<file path="src/rtl/host_cmd_master.sv">
// Host-side command initiator: serializes one register/ALU command into a UART byte
// frame, then gathers the response bytes. Optional response watchdog: HOST_CMD_TIMEOUT_EN.
module host_cmd_master #(
  parameter int DATA_WIDTH     = 8,
  parameter int ADDR_WIDTH     = 4,
  parameter int ALU_FUN_WIDTH  = 4,
  parameter int TIMEOUT_CYCLES = 4096
) (
  input  logic                    clk,
  input  logic                    rst_n,
  input  logic                    cmd_valid,
  output logic                    cmd_ready,
  input  logic [1:0]              cmd_type,
  input  logic [ADDR_WIDTH-1:0]   cmd_addr,
  input  logic [DATA_WIDTH-1:0]   cmd_data,
  input  logic [DATA_WIDTH-1:0]   cmd_op_b,
  input  logic [ALU_FUN_WIDTH-1:0] cmd_fun,
  output logic [DATA_WIDTH-1:0]   tx_data,
  output logic                    tx_valid,
  input  logic                    tx_ready,
  input  logic [DATA_WIDTH-1:0]   rx_data,
  input  logic                    rx_valid,
  output logic                    rsp_valid,
  output logic [2*DATA_WIDTH-1:0] rsp_data,
  output logic                    rsp_timeout
);
  typedef enum logic [1:0] {IDLE, SEND, WAIT_RSP, RESP} state_t;

  state_t                        state, state_nxt;
  logic [3:0][DATA_WIDTH-1:0]    frame, nf;
  logic [2:0]                    frame_len, nf_len;
  logic [1:0]                    rsp_need, nf_need;
  logic [1:0]                    typ, idx, rx_cnt;
  logic [DATA_WIDTH-1:0]         rx_b0;
  logic                          hs, tx_fire, tx_last, rx_hit, rx_last, tmo;

  assign hs      = cmd_valid && cmd_ready;
  assign tx_fire = (state == SEND) && tx_valid && tx_ready;
  assign tx_last = tx_fire && ((3'(idx) + 3'd1) == frame_len);
  assign rx_hit  = (state == WAIT_RSP) && rx_valid;
  assign rx_last = rx_hit && (2'(rx_cnt + 2'd1) == rsp_need);

  // Frame image built from the live command fields; only captured on handshake.
  always_comb begin
    nf      = '0;
    nf_len  = 3'd2;
    nf_need = 2'd2;
    case (cmd_type)
      2'b00: begin
        nf[0] = DATA_WIDTH'(8'hAA); nf[1] = DATA_WIDTH'(cmd_addr); nf[2] = cmd_data;
        nf_len = 3'd3; nf_need = 2'd0;
      end
      2'b01: begin
        nf[0] = DATA_WIDTH'(8'hBB); nf[1] = DATA_WIDTH'(cmd_addr);
        nf_need = 2'd1;
      end
      2'b10: begin
        nf[0] = DATA_WIDTH'(8'hCC); nf[1] = cmd_data; nf[2] = cmd_op_b;
        nf[3] = DATA_WIDTH'(cmd_fun); nf_len = 3'd4;
      end
      default: begin
        nf[0] = DATA_WIDTH'(8'hDD); nf[1] = DATA_WIDTH'(cmd_fun);
      end
    endcase
  end

`ifdef HOST_CMD_TIMEOUT_EN
  localparam int TW = $clog2(TIMEOUT_CYCLES + 1);
  logic [TW-1:0] tmo_cnt;

  // Counter sits at 0 outside WAIT_RSP, so it is already cleared on entry.
  always_ff @(posedge clk or negedge rst_n) begin
    if (!rst_n)                            tmo_cnt <= '0;
    else if (state != WAIT_RSP || rx_valid) tmo_cnt <= '0;
    else                                   tmo_cnt <= tmo_cnt + 1'b1;
  end
  assign tmo = (state == WAIT_RSP) && !rx_valid && (tmo_cnt == TW'(TIMEOUT_CYCLES - 1));
`else
  assign tmo = 1'b0;
`endif

  always_ff @(posedge clk or negedge rst_n) begin
    if (!rst_n) state <= IDLE;
    else        state <= state_nxt;
  end

  always_comb begin
    state_nxt = state;
    case (state)
      IDLE:     if (hs) state_nxt = SEND;
      SEND:     if (tx_last) state_nxt = (rsp_need == 2'd0) ? RESP : WAIT_RSP;
      WAIT_RSP: if (rx_last) state_nxt = RESP;
                else if (tmo) state_nxt = IDLE;
      default:  state_nxt = IDLE;
    endcase
  end

  always_ff @(posedge clk or negedge rst_n) begin
    if (!rst_n) begin
      frame       <= '0;
      frame_len   <= 3'd0;
      rsp_need    <= 2'd0;
      typ         <= 2'd0;
      idx         <= 2'd0;
      rx_cnt      <= 2'd0;
      rx_b0       <= '0;
      cmd_ready   <= 1'b1;
      tx_valid    <= 1'b0;
      tx_data     <= '0;
      rsp_valid   <= 1'b0;
      rsp_data    <= '0;
      rsp_timeout <= 1'b0;
    end else begin
      cmd_ready   <= (state_nxt == IDLE);
      rsp_valid   <= 1'b0;
      rsp_timeout <= tmo;
      if (hs) begin
        frame     <= nf;
        frame_len <= nf_len;
        rsp_need  <= nf_need;
        typ       <= cmd_type;
        idx       <= 2'd0;
        rx_cnt    <= 2'd0;
        tx_valid  <= 1'b1;
        tx_data   <= nf[0];
      end
      if (tx_fire) begin
        idx <= idx + 2'd1;
        if (tx_last) tx_valid <= 1'b0;
        else         tx_data  <= frame[idx + 2'd1];
      end
      if (rx_hit) begin
        rx_cnt <= rx_cnt + 2'd1;
        if (rx_cnt == 2'd0) rx_b0 <= rx_data;
      end
      // The final response byte is still on rx_data at the RESP transition.
      if (state_nxt == RESP && state != RESP) begin
        rsp_valid <= 1'b1;
        case (typ)
          2'b00:   rsp_data <= '0;
          2'b01:   rsp_data <= {{DATA_WIDTH{1'b0}}, rx_data};
          default: rsp_data <= {rx_data, rx_b0};
        endcase
      end
    end
  end
endmodule
</file>
<file path="config.mk">
export PLATFORM = asap7
export DESIGN_NAME = host_cmd_master
export DESIGN_NICKNAME = d
export VERILOG_FILES = /design/src/rtl/host_cmd_master.sv
export SDC_FILE = /design/constraint.sdc
export NUM_CORES = 1
export LEC_CHECK = 0
export ABC_AREA = 1
export BUFFER_PORTS_ARGS = -buffer_cell BUFx2_ASAP7_75t_R
export CORE_MARGIN = 2
export CORE_UTILIZATION = 50
export CORNER = BC
export DETAILED_ROUTE_END_ITERATION = 6
export PLACE_DENSITY = 0.81
export SETUP_SLACK_MARGIN = 2.0
export SYNTH_ARGS = -nofsm -noshare
export SYNTH_HDL_FRONTEND = slang
export SYNTH_SLANG_ARGS = --single-unit
</file>
<file path="constraint.sdc">
# times in ps, capacitances in fF
create_clock -name clk -period 240 [get_ports clk]
set_input_delay 12 -clock clk [delete_from_list [all_inputs] [get_ports clk]]
set_output_delay 12 -clock clk [all_outputs]
set_load 0.5 [all_outputs]
</file>
==> metrics.md, run 1 <==
| Metric | Value |
|---|---|
| CTS Root Cell | BUFx2 |
| Sw Ratio | 41.0% |
| Starting DRT DRC Count | 129 |
| YS warnings | 1 |
| Vias per inst | 6.29 |
| Routability cong. | 0.582 |
| Post-synth top area share | 47.2% |
| Largest net degree at the start of global routing | 30 |
| Synthesized cell area | 55.4 µm² |
| Vias in the first global route | 3977 |
| RSZ-0062 raised after global routing | no |
| Latest clock arrival within the worst-skew pair | 46 ps |
| Drt pass-1 iters | 5 |
| CP startpoint kind | register |
| CP cell instances | BUFx6f -> XNOR2x2 -> AOI21x1 -> NAND2x2 -> NOR2x2 -> NOR2x2 -> AOI21x1 -> BUFx3 -> NAND2x1 -> NAND2x1 |
| Hold Path Stages | 4 |
| Non-Filler Instances | 680 |
| Worst setup slack after layout | 13.5 ps |
| Int Pwr | 1420 µW |
| CTS Buffer Depth | 2 |
| Placed Instances | 592 |
| Synth top area cells | DFFASRHQNx1, INVx1, NOR2x1 |
| Chip width | 14.5 µm |
| Ratio of final minimum period to clock period | 94.4% |
| Most frequent cells after synthesis | INVx1, DFFASRHQNx1, NOR2x1 |
| Distinct cell type count after synthesis | 28 |
| Rows | 38 |
| Clk slew on worst S/H paths | 26 ps |
| Final core occ | 67.3% |
| Flops & latches, synth | 69 |
| Initial Util | 51.8% |
| Gate power share | 54.3% |
| Final period demand of the worst path | 226 ps |
| Dominant cell type by area after synthesis | DFFASRHQNx1 |
| CTS tree | built |
| Routed via count | 4274 |
| Syn avg cell area | 0.143 µm² |
| Antenna viol nets, final | 0 |
| GR Overflow Total | 0 |
| Nets | 640 |
| Worst slack, placed | 12.7 ps |
| Slew Viols, Final | 0 |
| Hold Slack | 2.73 ps |
| Clk pwr share | 12.0% |
| Top-Level Pins | 67 |
| Crit path required time | 272 ps |
| WP buf/inv | 2 |
| Core box area | 107 µm² |
| Share of cells above drive strength 1 | 37.1% |
| P_sw | 987 µW |
| First-pass GRT wire length | 2010 µm |
| HPWL after DPL | 892 µm |
| Critical Path Max Stage Delay | 50 ps |
| DRC | 0 |
| Worst rel slew slack | 74.0% |
| Fmax | 4420 MHz |
| Most used DFF post-synth | DFFASRHQNx1 |
| CP max stage cell | DFFASRHQNx1 |
| GRT Total Usage | 7.23% |
| Status | finished, final reports clean |
| Final hold violation count | 0 |
| Worst reg2reg path depth | 10 |
| Peak VDD IR | 0.0113 V |
| Drt wl/cell | 1.82 µm |
| CTS Buf Count | 9 |
| Setup Skew | 4.01 ps |
| Worst Hold Class | input port to register |
| Clock Sinks | 69 |
| Final instance area | 72.0 µm² |
| Seq pwr share | 33.7% |
| Post-DP Area | 65.1 µm² |
| CP Class | register to register |
| Worst-margin pin slew | 83.2 ps |
| Top-count cell post-synth | INVx1 |
| Depth of the CTS H-tree | 3 |
| Post-CTS Setup Inserts | 0 |
| # setup viols final | 0 |
| Die area | 211 µm² |
| CP max FO | 17 |
| Leakage | 0.0342 µW |
| Register area share after synthesis | 47.2% |
| Async SR Flop Fraction | 100% |
| Synth Instances | 386 |
| Post-Route WL | 1240 µm |
| ANT cells | 0 |
| CP delay by family, top | simple AND/OR/NAND/NOR gates |
| Power Density | 33400 nW/µm² |
| CP Depth | 10 |
| Port Buffers | 65 |
| Crit path capture type | register |
| Worst Path Arrival | 259 ps |
| Area Growth Syn to Fin | 30.1% |
| Max-Cap Viols | 0 |
| Die Y-Extent | 14.5 µm |
area by class of cell:
cell class	count	area (µm²)
timing repair buffer	150	11.3
tap	76	2.22
multi-input combinational	225	24.5
clock buffer	14	1.50
fill	521	34.9
tie	70	3.06
sequential	69	26.2
inverter	76	3.32
kinds of logic (layout without fill, tap and decap cells):
family                 Yosys count  count (layout)  share of synthesized area [%]
flip-flops                      69              69                           47.2
other                            2              70                          0.158
AND/OR/NAND/NOR                109             109                           19.8
XOR/XNOR                         7               7                           2.05
buffers and inverters           90             240                           8.40
AO/OA/AOI/OAI                  109             109                           22.3
through the flow:
stage	total power, µW	TNS [ps]
final	2410	0
after global routing	2500	0
after CTS	2400	0
after detailed placement	2080	0
after global placement	2060	0
after floorplan	1840	-139
worst paths after layout:
check / from / to / slack, ps
setup / recovery: idx[0] / rsp_data[14] / 14
hold / removal: rx_data[2] / rx_b0[2] / 3
setup reg to reg: idx[0] / rsp_data[14] / 14
hold reg to reg: frame[3] / frame[3] / 38
max in group asynchronous: rst_n / rsp_data[15] / 192
min in group asynchronous: rst_n / cmd_ready / 7
power by group through the flow:
stage / Combinational, µW / Sequential, µW / Clock (µW)
floorplan: 1030 / 807 / 0
global placement: 1240 / 822 / 0
detailed placement: 1250 / 825 / 0
CTS: 1300 / 811 / 289
global route: 1370 / 822 / 303
finish: 1310 / 811 / 290
layer usage:
layer  vias up  GRT usage (%)  routed length (µm)
M7           -              0                   0
M6           2              0                   0
M5           2           2.87                  64
M4          57           2.27                 151
M3         331           14.5                 615
M2        2273           15.7                 407
M1        1609              -                   -
cells in the final DEF (no fill, tap or decap):
master	instances
BUFx2	150
INVx1	76
DFFASRHQNx1	69
TIEHIx1	69
NOR2x1	34
AO21x1	28
OAI21x1	25
NAND2x1	21
NAND2x2	19
AND2x2	17
AND3x1	12
AO221x1	12
AO22x1	12
OA21x2	11
AO32x1	9
AOI21x1	8
BUFx3	8
XNOR2x2	3
XOR2x2	3
OA22x2	3
BUFx12	3
BUFx6f	3
NAND3x1	2
NOR2x2	2
NOR3x1	1
AND3x2	1
XOR2x1	1
OA211x2	1
TIELOx1	1
worst register-to-register path: cells and delay by family (launching register included):
family / cells / stage delay [ps]
buf+inv: 2 / 49
flops: 1 / 50
xor+xnor: 1 / 32
simple gates: 5 / 54
compound gates: 2 / 29
state kept, by name, summed over array words and instances, names as in the netlist:
register,count
tx_valid,1
idx,2
rx_b0,8
state,2
rsp_need,1
frame,24
rsp_data,16
cmd_ready,1
rx_cnt,2
tx_data,8
frame_len,3
rsp_valid,1
repair_timing:
item,4_1_cts,5_1_grt
hold endpoints to repair,72,8
setup endpoints to repair,0,12
hold buffers,67,7
resized for setup,0,1
(Power assumes the default switching activity.)
==> inputs of run 2 (changes only) <==
--- a/config.mk
+++ b/config.mk
@@ -12,7 +12,7 @@
 export CORNER = BC
 export DETAILED_ROUTE_END_ITERATION = 6
 export PLACE_DENSITY = 0.81
-export SETUP_SLACK_MARGIN = 2.0
+export SETUP_SLACK_MARGIN = 50.0
 export SYNTH_ARGS = -nofsm -noshare
 export SYNTH_HDL_FRONTEND = slang
 export SYNTH_SLANG_ARGS = --single-unit
==> constraint.sdc (replaced) <==
# times in ps, capacitances in fF
create_clock -name clk -period 204 [get_ports clk]
set_input_delay 10.2 -clock clk [delete_from_list [all_inputs] [get_ports clk]]
set_output_delay 10.2 -clock clk [all_outputs]
set_load 0.5 [all_outputs]
==> run 2 against run 1 <==
Effect of this change: the run now ends with setup timing unresolved; maximum frequency increased by 1.8%; flip-flop and latch count did not move; combinational power rose by 53%; global-route usage rose by 1.5 points; setup slack got worse by 32 ps; first-iteration DRC count is 24% higher; clock power is 27% higher; critical path depth unchanged; die area unchanged; critical endpoint is now rsp_data[3].
==> metrics.md, run 2 (synthesis results as in run 1) <==
| Metric | Value |
|---|---|
| Status | finished with violations (was finished, final reports clean) |
| Failing checks | setup timing |
| CP Class | register to register (unchanged) |
| CP startpoint kind | register (unchanged) |
| GRT M3 Usage | 18.3% (was 14.5%) |
| Power Density | 40600 nW/µm² (was 33400 nW/µm²) |
| Register with the most flip-flops | frame (unchanged) |
| Crit path required time | 239 ps (was 272 ps) |
| Vias in the first global route | 4589 (was 3977) |
| Worst rel slew slack | 63.4% (was 74.0%) |
| Ratio of final minimum period to clock period | 109% (was 94.4%) |
| Worst Hold Class | input port to register (unchanged) |
| Peak VDD IR | 0.0156 V (was 0.0113 V) |
| Most used cell, CP | NAND2x2 |
| Clock Sinks | 69 (unchanged) |
| HPWL after DPL | 921 µm (was 892 µm) |
| Most frequent cells in the layout | BUFx2, INVx1, DFFASRHQNx1, TIEHIx1, AO21x1 (was BUFx2, INVx1, DFFASRHQNx1, TIEHIx1, NOR2x1) |
| CP delay by family, top | flip-flops (was simple AND/OR/NAND/NOR gates) |
| Routability cong. | 0.591 (was 0.582) |
| Starting DRT DRC Count | 160 (was 129) |
| Largest net degree at the start of global routing | 38 (was 30) |
| Max-Cap Viols | 0 (unchanged) |
| CTS Root Cell | BUFx2 (unchanged) |
| Fmax | 4490 MHz (was 4420 MHz) |
| Critical Path Max Stage Delay | 51 ps (was 50 ps) |
| Slew Viols, Final | 0 (unchanged) |
| RSZ-0062 raised after global routing | yes (was no) |
| GR Overflow Total | 0 (unchanged) |
| Post-DP Area | 67.2 µm² (was 65.1 µm²) |
| Drt pass-1 iters | 4 (was 5) |
| Area Growth Syn to Fin | 48.6% (was 30.1%) |
| Chip width | 14.5 µm (unchanged) |
| Biggest regs | frame (24), rsp_data (16) (unchanged) |
| Worst Path Arrival | 257 ps (was 259 ps) |
| Initial Util | 51.8% (unchanged) |
| Final core occ | 76.9% (was 67.3%) |
| Final instance area | 82.3 µm² (was 72.0 µm²) |
| CP cell instances | BUFx3 -> XNOR2x2 -> AOI21x1 -> NAND2x2 -> NOR2x2 -> NOR2x2 -> AOI21x1 -> BUFx3 -> NAND2x2 -> NAND2x2 (was BUFx6f -> XNOR2x2 -> AOI21x1 -> NAND2x2 -> NOR2x2 -> NOR2x2 -> AOI21x1 -> BUFx3 -> NAND2x1 -> NAND2x1) |
| Core box area | 107 µm² (unchanged) |
| Top-Level Pins | 67 (unchanged) |
| WP buf/inv | 2 (unchanged) |
| Setup Skew | 4.97 ps (was 4.01 ps) |
| Post-Route WL | 1660 µm (was 1240 µm) |
| Final-layout fill cell count | 372 (was 521) |
| GRT Total Usage | 8.69% (was 7.23%) |
| Max reg flops | 24 (unchanged) |
| Drt wl/cell | 2.21 µm (was 1.82 µm) |
| Die Y-Extent | 14.5 µm (unchanged) |
| GRT M2 Usage | 17.8% (was 15.7%) |
| Most crowded layer after global routing | M3 (was M2) |
| CTS Buffer Depth | 2 (unchanged) |
| Final period demand of the worst path | 223 ps (was 226 ps) |
| # setup viols final | 26 (was 0) |
| Latest clock arrival within the worst-skew pair | 48 ps (was 46 ps) |
| Commonest non-fill, non-tap cell in the layout | BUFx2 (unchanged) |
| Vias per inst | 6.70 (was 6.29) |
| DRC | 0 (unchanged) |
| Crit path capture type | register (unchanged) |
| Antenna viol nets, final | 0 (unchanged) |
| Port Buffers | 65 (unchanged) |
| Die area | 211 µm² (unchanged) |
| First-pass GRT wire length | 2360 µm (was 2010 µm) |
| CTS Buf Count | 9 (unchanged) |
| Final hold violation count | 0 (unchanged) |
| Rows | 38 (unchanged) |
| Worst setup slack after layout | -18.6 ps (was 13.5 ps) |
| Share of cells above drive strength 1 | 47.9% (was 37.1%) |
| CP max FO | 4 (was 17) |
| Nets | 709 (was 640) |
| Leakage | 0.0460 µW (was 0.0342 µW) |
| Depth of the CTS H-tree | 3 (unchanged) |
| Worst-margin pin slew | 117 ps (was 83.2 ps) |
| Routed via count | 5028 (was 4274) |
| Global-route track usage on M4 | 2.55% (was 2.27%) |
| CP max stage cell | DFFASRHQNx1 (unchanged) |
| CTS tree | built (unchanged) |
| ANT cells | 0 (unchanged) |
| Clk slew on worst S/H paths | 28 ps (was 26 ps) |
-- run 2: timing repair --
action                     4_1_cts  5_1_grt
setup endpoints to repair       67       67
resized for setup               48       40
cloned                           4        4
hold endpoints to repair        79        8
pin swaps                        7       19
hold buffers                    89        8
setup buffers                   13        7
-- run 2: layout make-up --
class | count | area, µm² | area share [%]
tie cells | 70 | 3.06 | 3.72
repair inverters | 1 | 0.146 | 0.177
repair buffers | 216 | 18.9 | 23.0
flip-flops and latches | 69 | 26.2 | 31.8
inverters | 76 | 3.48 | 4.24
well taps | 76 | 2.22 | 2.69
clock buffers | 14 | 1.55 | 1.88
multi-input cells | 227 | 26.6 | 32.3
clock inverters | 2 | 0.146 | 0.177
-- run 2: report_power, final --
part | total [µW] | switching, µW | internal (µW)
clock network | 368 | 188 | 180
registers | 973 | 160 | 813
logic | 2000 | 1020 | 982
-- run 2: worst register-to-register path: cells and delay by family, from the launching register on --
kind / cells / stage delay (ps)
flops: 1 / 51
compound gates: 2 / 35
xor+xnor: 1 / 27
simple gates: 5 / 53
buf+inv: 2 / 44
-- run 2: worst paths after layout --
| kind | from | to | slack [ps] | depth (start not counted) |
|---|---|---|---|---|
| worst min register to register | tx_data[0] | tx_data[0] | 39 | 1 |
| min in group asynchronous | rst_n | cmd_ready | 14 | 6 |
| worst max-delay path | idx[0] | rsp_data[3] | -19 | 10 |
| worst max register to register | idx[0] | rsp_data[3] | -19 | 10 |
| max in group asynchronous | rst_n | rsp_data[12] | 132 | 6 |
| worst min-delay path | cmd_data[7] | frame[15] | 3 | 4 |
-- run 2: through the flow --
step           power (µW)  setup TNS (ps)  hold slack (ps)  setup slack, ps  cells
4_1_cts              3140            -194            0.192            -13.3    732
3_3_place_gp         2540           -75.0             25.2            -7.02    610
5_1_grt              3440            -393           -0.586            -21.7    751
3_5_place_dp         2570            -119             25.3            -9.71    610
2_1_floorplan        2190            -768            -15.6            -51.0    454
6_report             3340            -291             3.13            -18.6    751
-- run 2: per-layer routing --
layer  routed length, µm  share of wire (%)
M2                   470                 28
M7                     0                  0
M5                    91                5.5
M6                     3               0.18
M3                   836                 50
M4                   255                 15
==> inputs of run 3 (changes only) <==
--- a/config.mk
+++ b/config.mk
@@ -8,10 +8,10 @@
 export ABC_AREA = 1
 export BUFFER_PORTS_ARGS = -buffer_cell BUFx2_ASAP7_75t_R
 export CORE_MARGIN = 2
-export CORE_UTILIZATION = 50
+export CORE_UTILIZATION = 55
 export CORNER = BC
 export DETAILED_ROUTE_END_ITERATION = 6
-export PLACE_DENSITY = 0.81
+export PLACE_DENSITY = 0.84
 export SETUP_SLACK_MARGIN = 50.0
 export SYNTH_ARGS = -nofsm -noshare
 export SYNTH_HDL_FRONTEND = slang
==> constraint.sdc (replaced) <==
# times in ps, capacitances in fF
create_clock -name clk -period 270 [get_ports clk]
set_input_delay 13.5 -clock clk [delete_from_list [all_inputs] [get_ports clk]]
set_output_delay 13.5 -clock clk [all_outputs]
set_load 1 [all_outputs]
==> run 3 against run 2 <==
Effect of this change: combinational power shrank 39%; total power shrank 35%; final cell count shrank 10%; design area shrank 12%; maximum frequency grew 1.8%; sequential share of layout area grew 4.4 points; clock skew shrank 0.79 ps; the run now ends clean; worst hold slack lost 0.33 ps; largest cell class is now sequential cells; core utilization shrank 2.1 points; register-to-register slack gained 70 ps; flip-flop and latch count is the same; highest routed layer is now M5; sequential power shrank 26%.
==> metrics.md, run 3 (synthesis results as in run 1) <==
| Metric | Value |
|---|---|
| Status | finished, final reports clean (was finished with violations) |
| Most frequent cells in the layout | BUFx2, INVx1, DFFASRHQNx1, TIEHIx1, NOR2x1 (was BUFx2, INVx1, DFFASRHQNx1, TIEHIx1, AO21x1) |
| Fmax | 4570 MHz (was 4490 MHz) |
| Ratio of final minimum period to clock period | 81.0% (was 109%) |
| First-pass GRT wire length | 2060 µm (was 2360 µm) |
| Final period demand of the worst path | 219 ps (was 223 ps) |
| Setup Skew | 4.18 ps (was 4.97 ps) |
| ANT cells | 0 (unchanged) |
| # setup viols final | 0 (was 26) |
| Power Density | 30200 nW/µm² (was 40600 nW/µm²) |
| R2R Setup Slk | 51 ps (was -19 ps) |
| Port Buffers | 65 (unchanged) |
| CTS Buf Count | 9 (unchanged) |
| Starting DRT DRC Count | 117 (was 160) |
| GRT Total Usage | 8.03% (was 8.69%) |
| Die area | 197 µm² (was 211 µm²) |
| Depth of the CTS H-tree | 3 (unchanged) |
| Largest net degree at the start of global routing | 33 (was 38) |
| WP buf/inv | 1 (was 2) |
| Initial Util | 57.3% (was 51.8%) |
| CP startpoint kind | register (unchanged) |
| Multi-input logic area | 24.8 µm² (was 26.6 µm²) |
| Final hold violation count | 0 (unchanged) |
| Final setup TNS | 0 ps (was -291 ps) |
| HPWL after DPL | 878 µm (was 921 µm) |
| CP Class | register to register (unchanged) |
| Worst reg2reg path depth | 9 (was 10) |
| Slew Viols, Final | 0 (unchanged) |
| Register with the most flip-flops | frame (unchanged) |
| CTS Buffer Depth | 2 (unchanged) |
| DRC | 0 (unchanged) |
| GR Overflow Total | 0 (unchanged) |
| Seq. cell area | 26.2 µm² (unchanged) |
| Biggest regs | frame (24), rsp_data (16) (unchanged) |
| CP Depth | 9 (was 10) |
| Vias in the first global route | 4129 (was 4589) |
| Die Y-Extent | 14.0 µm (was 14.5 µm) |
| Vias per inst | 6.51 (was 6.70) |
| Nets | 638 (was 709) |
| Routed via count | 4403 (was 5028) |
| Share of cells above drive strength 1 | 37.9% (was 47.9%) |
| Crit path capture type | register (unchanged) |
| Antenna viol nets, final | 0 (unchanged) |
| Area Growth Syn to Fin | 30.6% (was 48.6%) |
| Core box area | 96.6 µm² (was 107 µm²) |
| Rows | 36 (was 38) |
| Max reg flops | 24 (unchanged) |
| Worst Path Arrival | 252 ps (was 257 ps) |
| Max-Cap Viols | 0 (unchanged) |
| Routability cong. | 0.589 (was 0.591) |
| Clock Sinks | 69 (unchanged) |
| Final-layout fill cell count | 460 (was 372) |
| Crit path required time | 304 ps (was 239 ps) |
| Leakage | 0.0348 µW (was 0.0460 µW) |
| CP max FO | 9 (was 4) |
| Chip width | 14.0 µm (was 14.5 µm) |
| RSZ-0062 raised after global routing | yes (unchanged) |
| Final core occ | 74.8% (was 76.9%) |
| Critical Path Max Stage Delay | 51 ps (about the same) |
| Drt wl/cell | 1.89 µm (was 2.21 µm) |
| Top-Level Pins | 67 (unchanged) |
| Worst-margin pin slew | 101 ps (was 117 ps) |
| Post-Route WL | 1280 µm (was 1660 µm) |
| CP delay by family, top | XOR/XNOR gates (was flip-flops) |
| Peak VDD IR | 0.0119 V (was 0.0156 V) |
| CP cell instances | XOR2x2 -> XOR2x1 -> NAND2x2 -> NOR2x2 -> NOR2x2 -> AOI21x1 -> BUFx10 -> NAND2x1 -> NAND2x1 (was BUFx3 -> XNOR2x2 -> AOI21x1 -> NAND2x2 -> NOR2x2 -> NOR2x2 -> AOI21x1 -> BUFx3 -> NAND2x2 -> NAND2x2) |
| Hold Path Stages | 4 (unchanged) |
| Worst Hold Class | input port to register (unchanged) |
| Clk slew on worst S/H paths | 27 ps (was 28 ps) |
| Worst rel slew slack | 68.4% (was 63.4%) |
| Drt pass-1 iters | 4 (unchanged) |
| CTS tree | built (unchanged) |
| CTS Root Cell | BUFx2 (unchanged) |
| CP max stage cell | DFFASRHQNx1 (unchanged) |
| Latest clock arrival within the worst-skew pair | 47 ps (was 48 ps) |
| Commonest non-fill, non-tap cell in the layout | BUFx2 (unchanged) |
## run 3: cell count changes in the layout (fill, tap and decap cells not counted), moves of 5 or more
cell	before	now
NOR2x1	22	34
INVx1	70	75
BUFx6f	25	4
NOR2x2	14	2
BUFx3	24	9
BUFx12f	5	0
AND2x4	7	0
AND2x2	11	17
BUFx2	171	142
## run 3: timing repair
action	in CTS	in global routing
endpoints found under the hold margin	86	2
pin swaps	0	2
hold buffers	66	2
setup buffers	3	2
cloned	0	1
resized for setup	8	10
setup endpoints to repair	25	22
## run 3: through the flow
step / setup slack [ps] / hold WS [ps] / total power (µW) / std cells / area [µm²]
after CTS: 50.8 / 0.0515 / 2140 / 671 / 71.6
after global routing: 45.7 / 0.228 / 2270 / 676 / 72.3
final: 51.4 / 2.80 / 2190 / 676 / 72.3
after floorplan: 14.6 / -12.3 / 1650 / 454 / 58.3
after detailed placement: 38.4 / 29.4 / 1850 / 586 / 64.7
after global placement: 40.4 / 28.3 / 1830 / 586 / 64.7
## run 3: final timing paths
kind,start,to
worst max register to register,idx[0],rsp_data[9]
worst min-delay path,rx_data[7],rx_b0[7]
max in group asynchronous,rst_n,frame[13]
worst min register to register,tx_data[1],tx_data[1]
worst max-delay path,idx[0],rsp_data[9]
min in group asynchronous,rst_n,rsp_data[0]
## run 3: power by group
part           leakage, µW  internal, µW  switching, µW
combinational       0.0260           551            674
clock             0.000989          89.0            148
sequential         0.00775           614            109
total               0.0348          1250            932
## run 3: worst min-delay path: cells and delay by family
kind            cells  cell delay, ps
compound gates      1              14
buf+inv             3              36
## run 3: area by class of cell
| type | instances | share of cell area, % |
|---|---|---|
| tie cells | 70 | 4.24 |
| clock inverters | 5 | 0.565 |
| multi-input cells | 225 | 34.3 |
| well taps | 72 | 2.90 |
| repair buffers | 148 | 15.8 |
| clock buffers | 11 | 1.39 |
| inverters | 76 | 4.62 |
| flip-flops and latches | 69 | 36.2 |
## run 3: layer usage
layer,routed length [µm],vias up,global-route usage (%)
M1,-,1606,-
M2,409,2337,17.7
M3,619,389,15.9
M7,0,-,0
M6,0,0,0
M5,57,0,2.80
M4,190,71,2.80
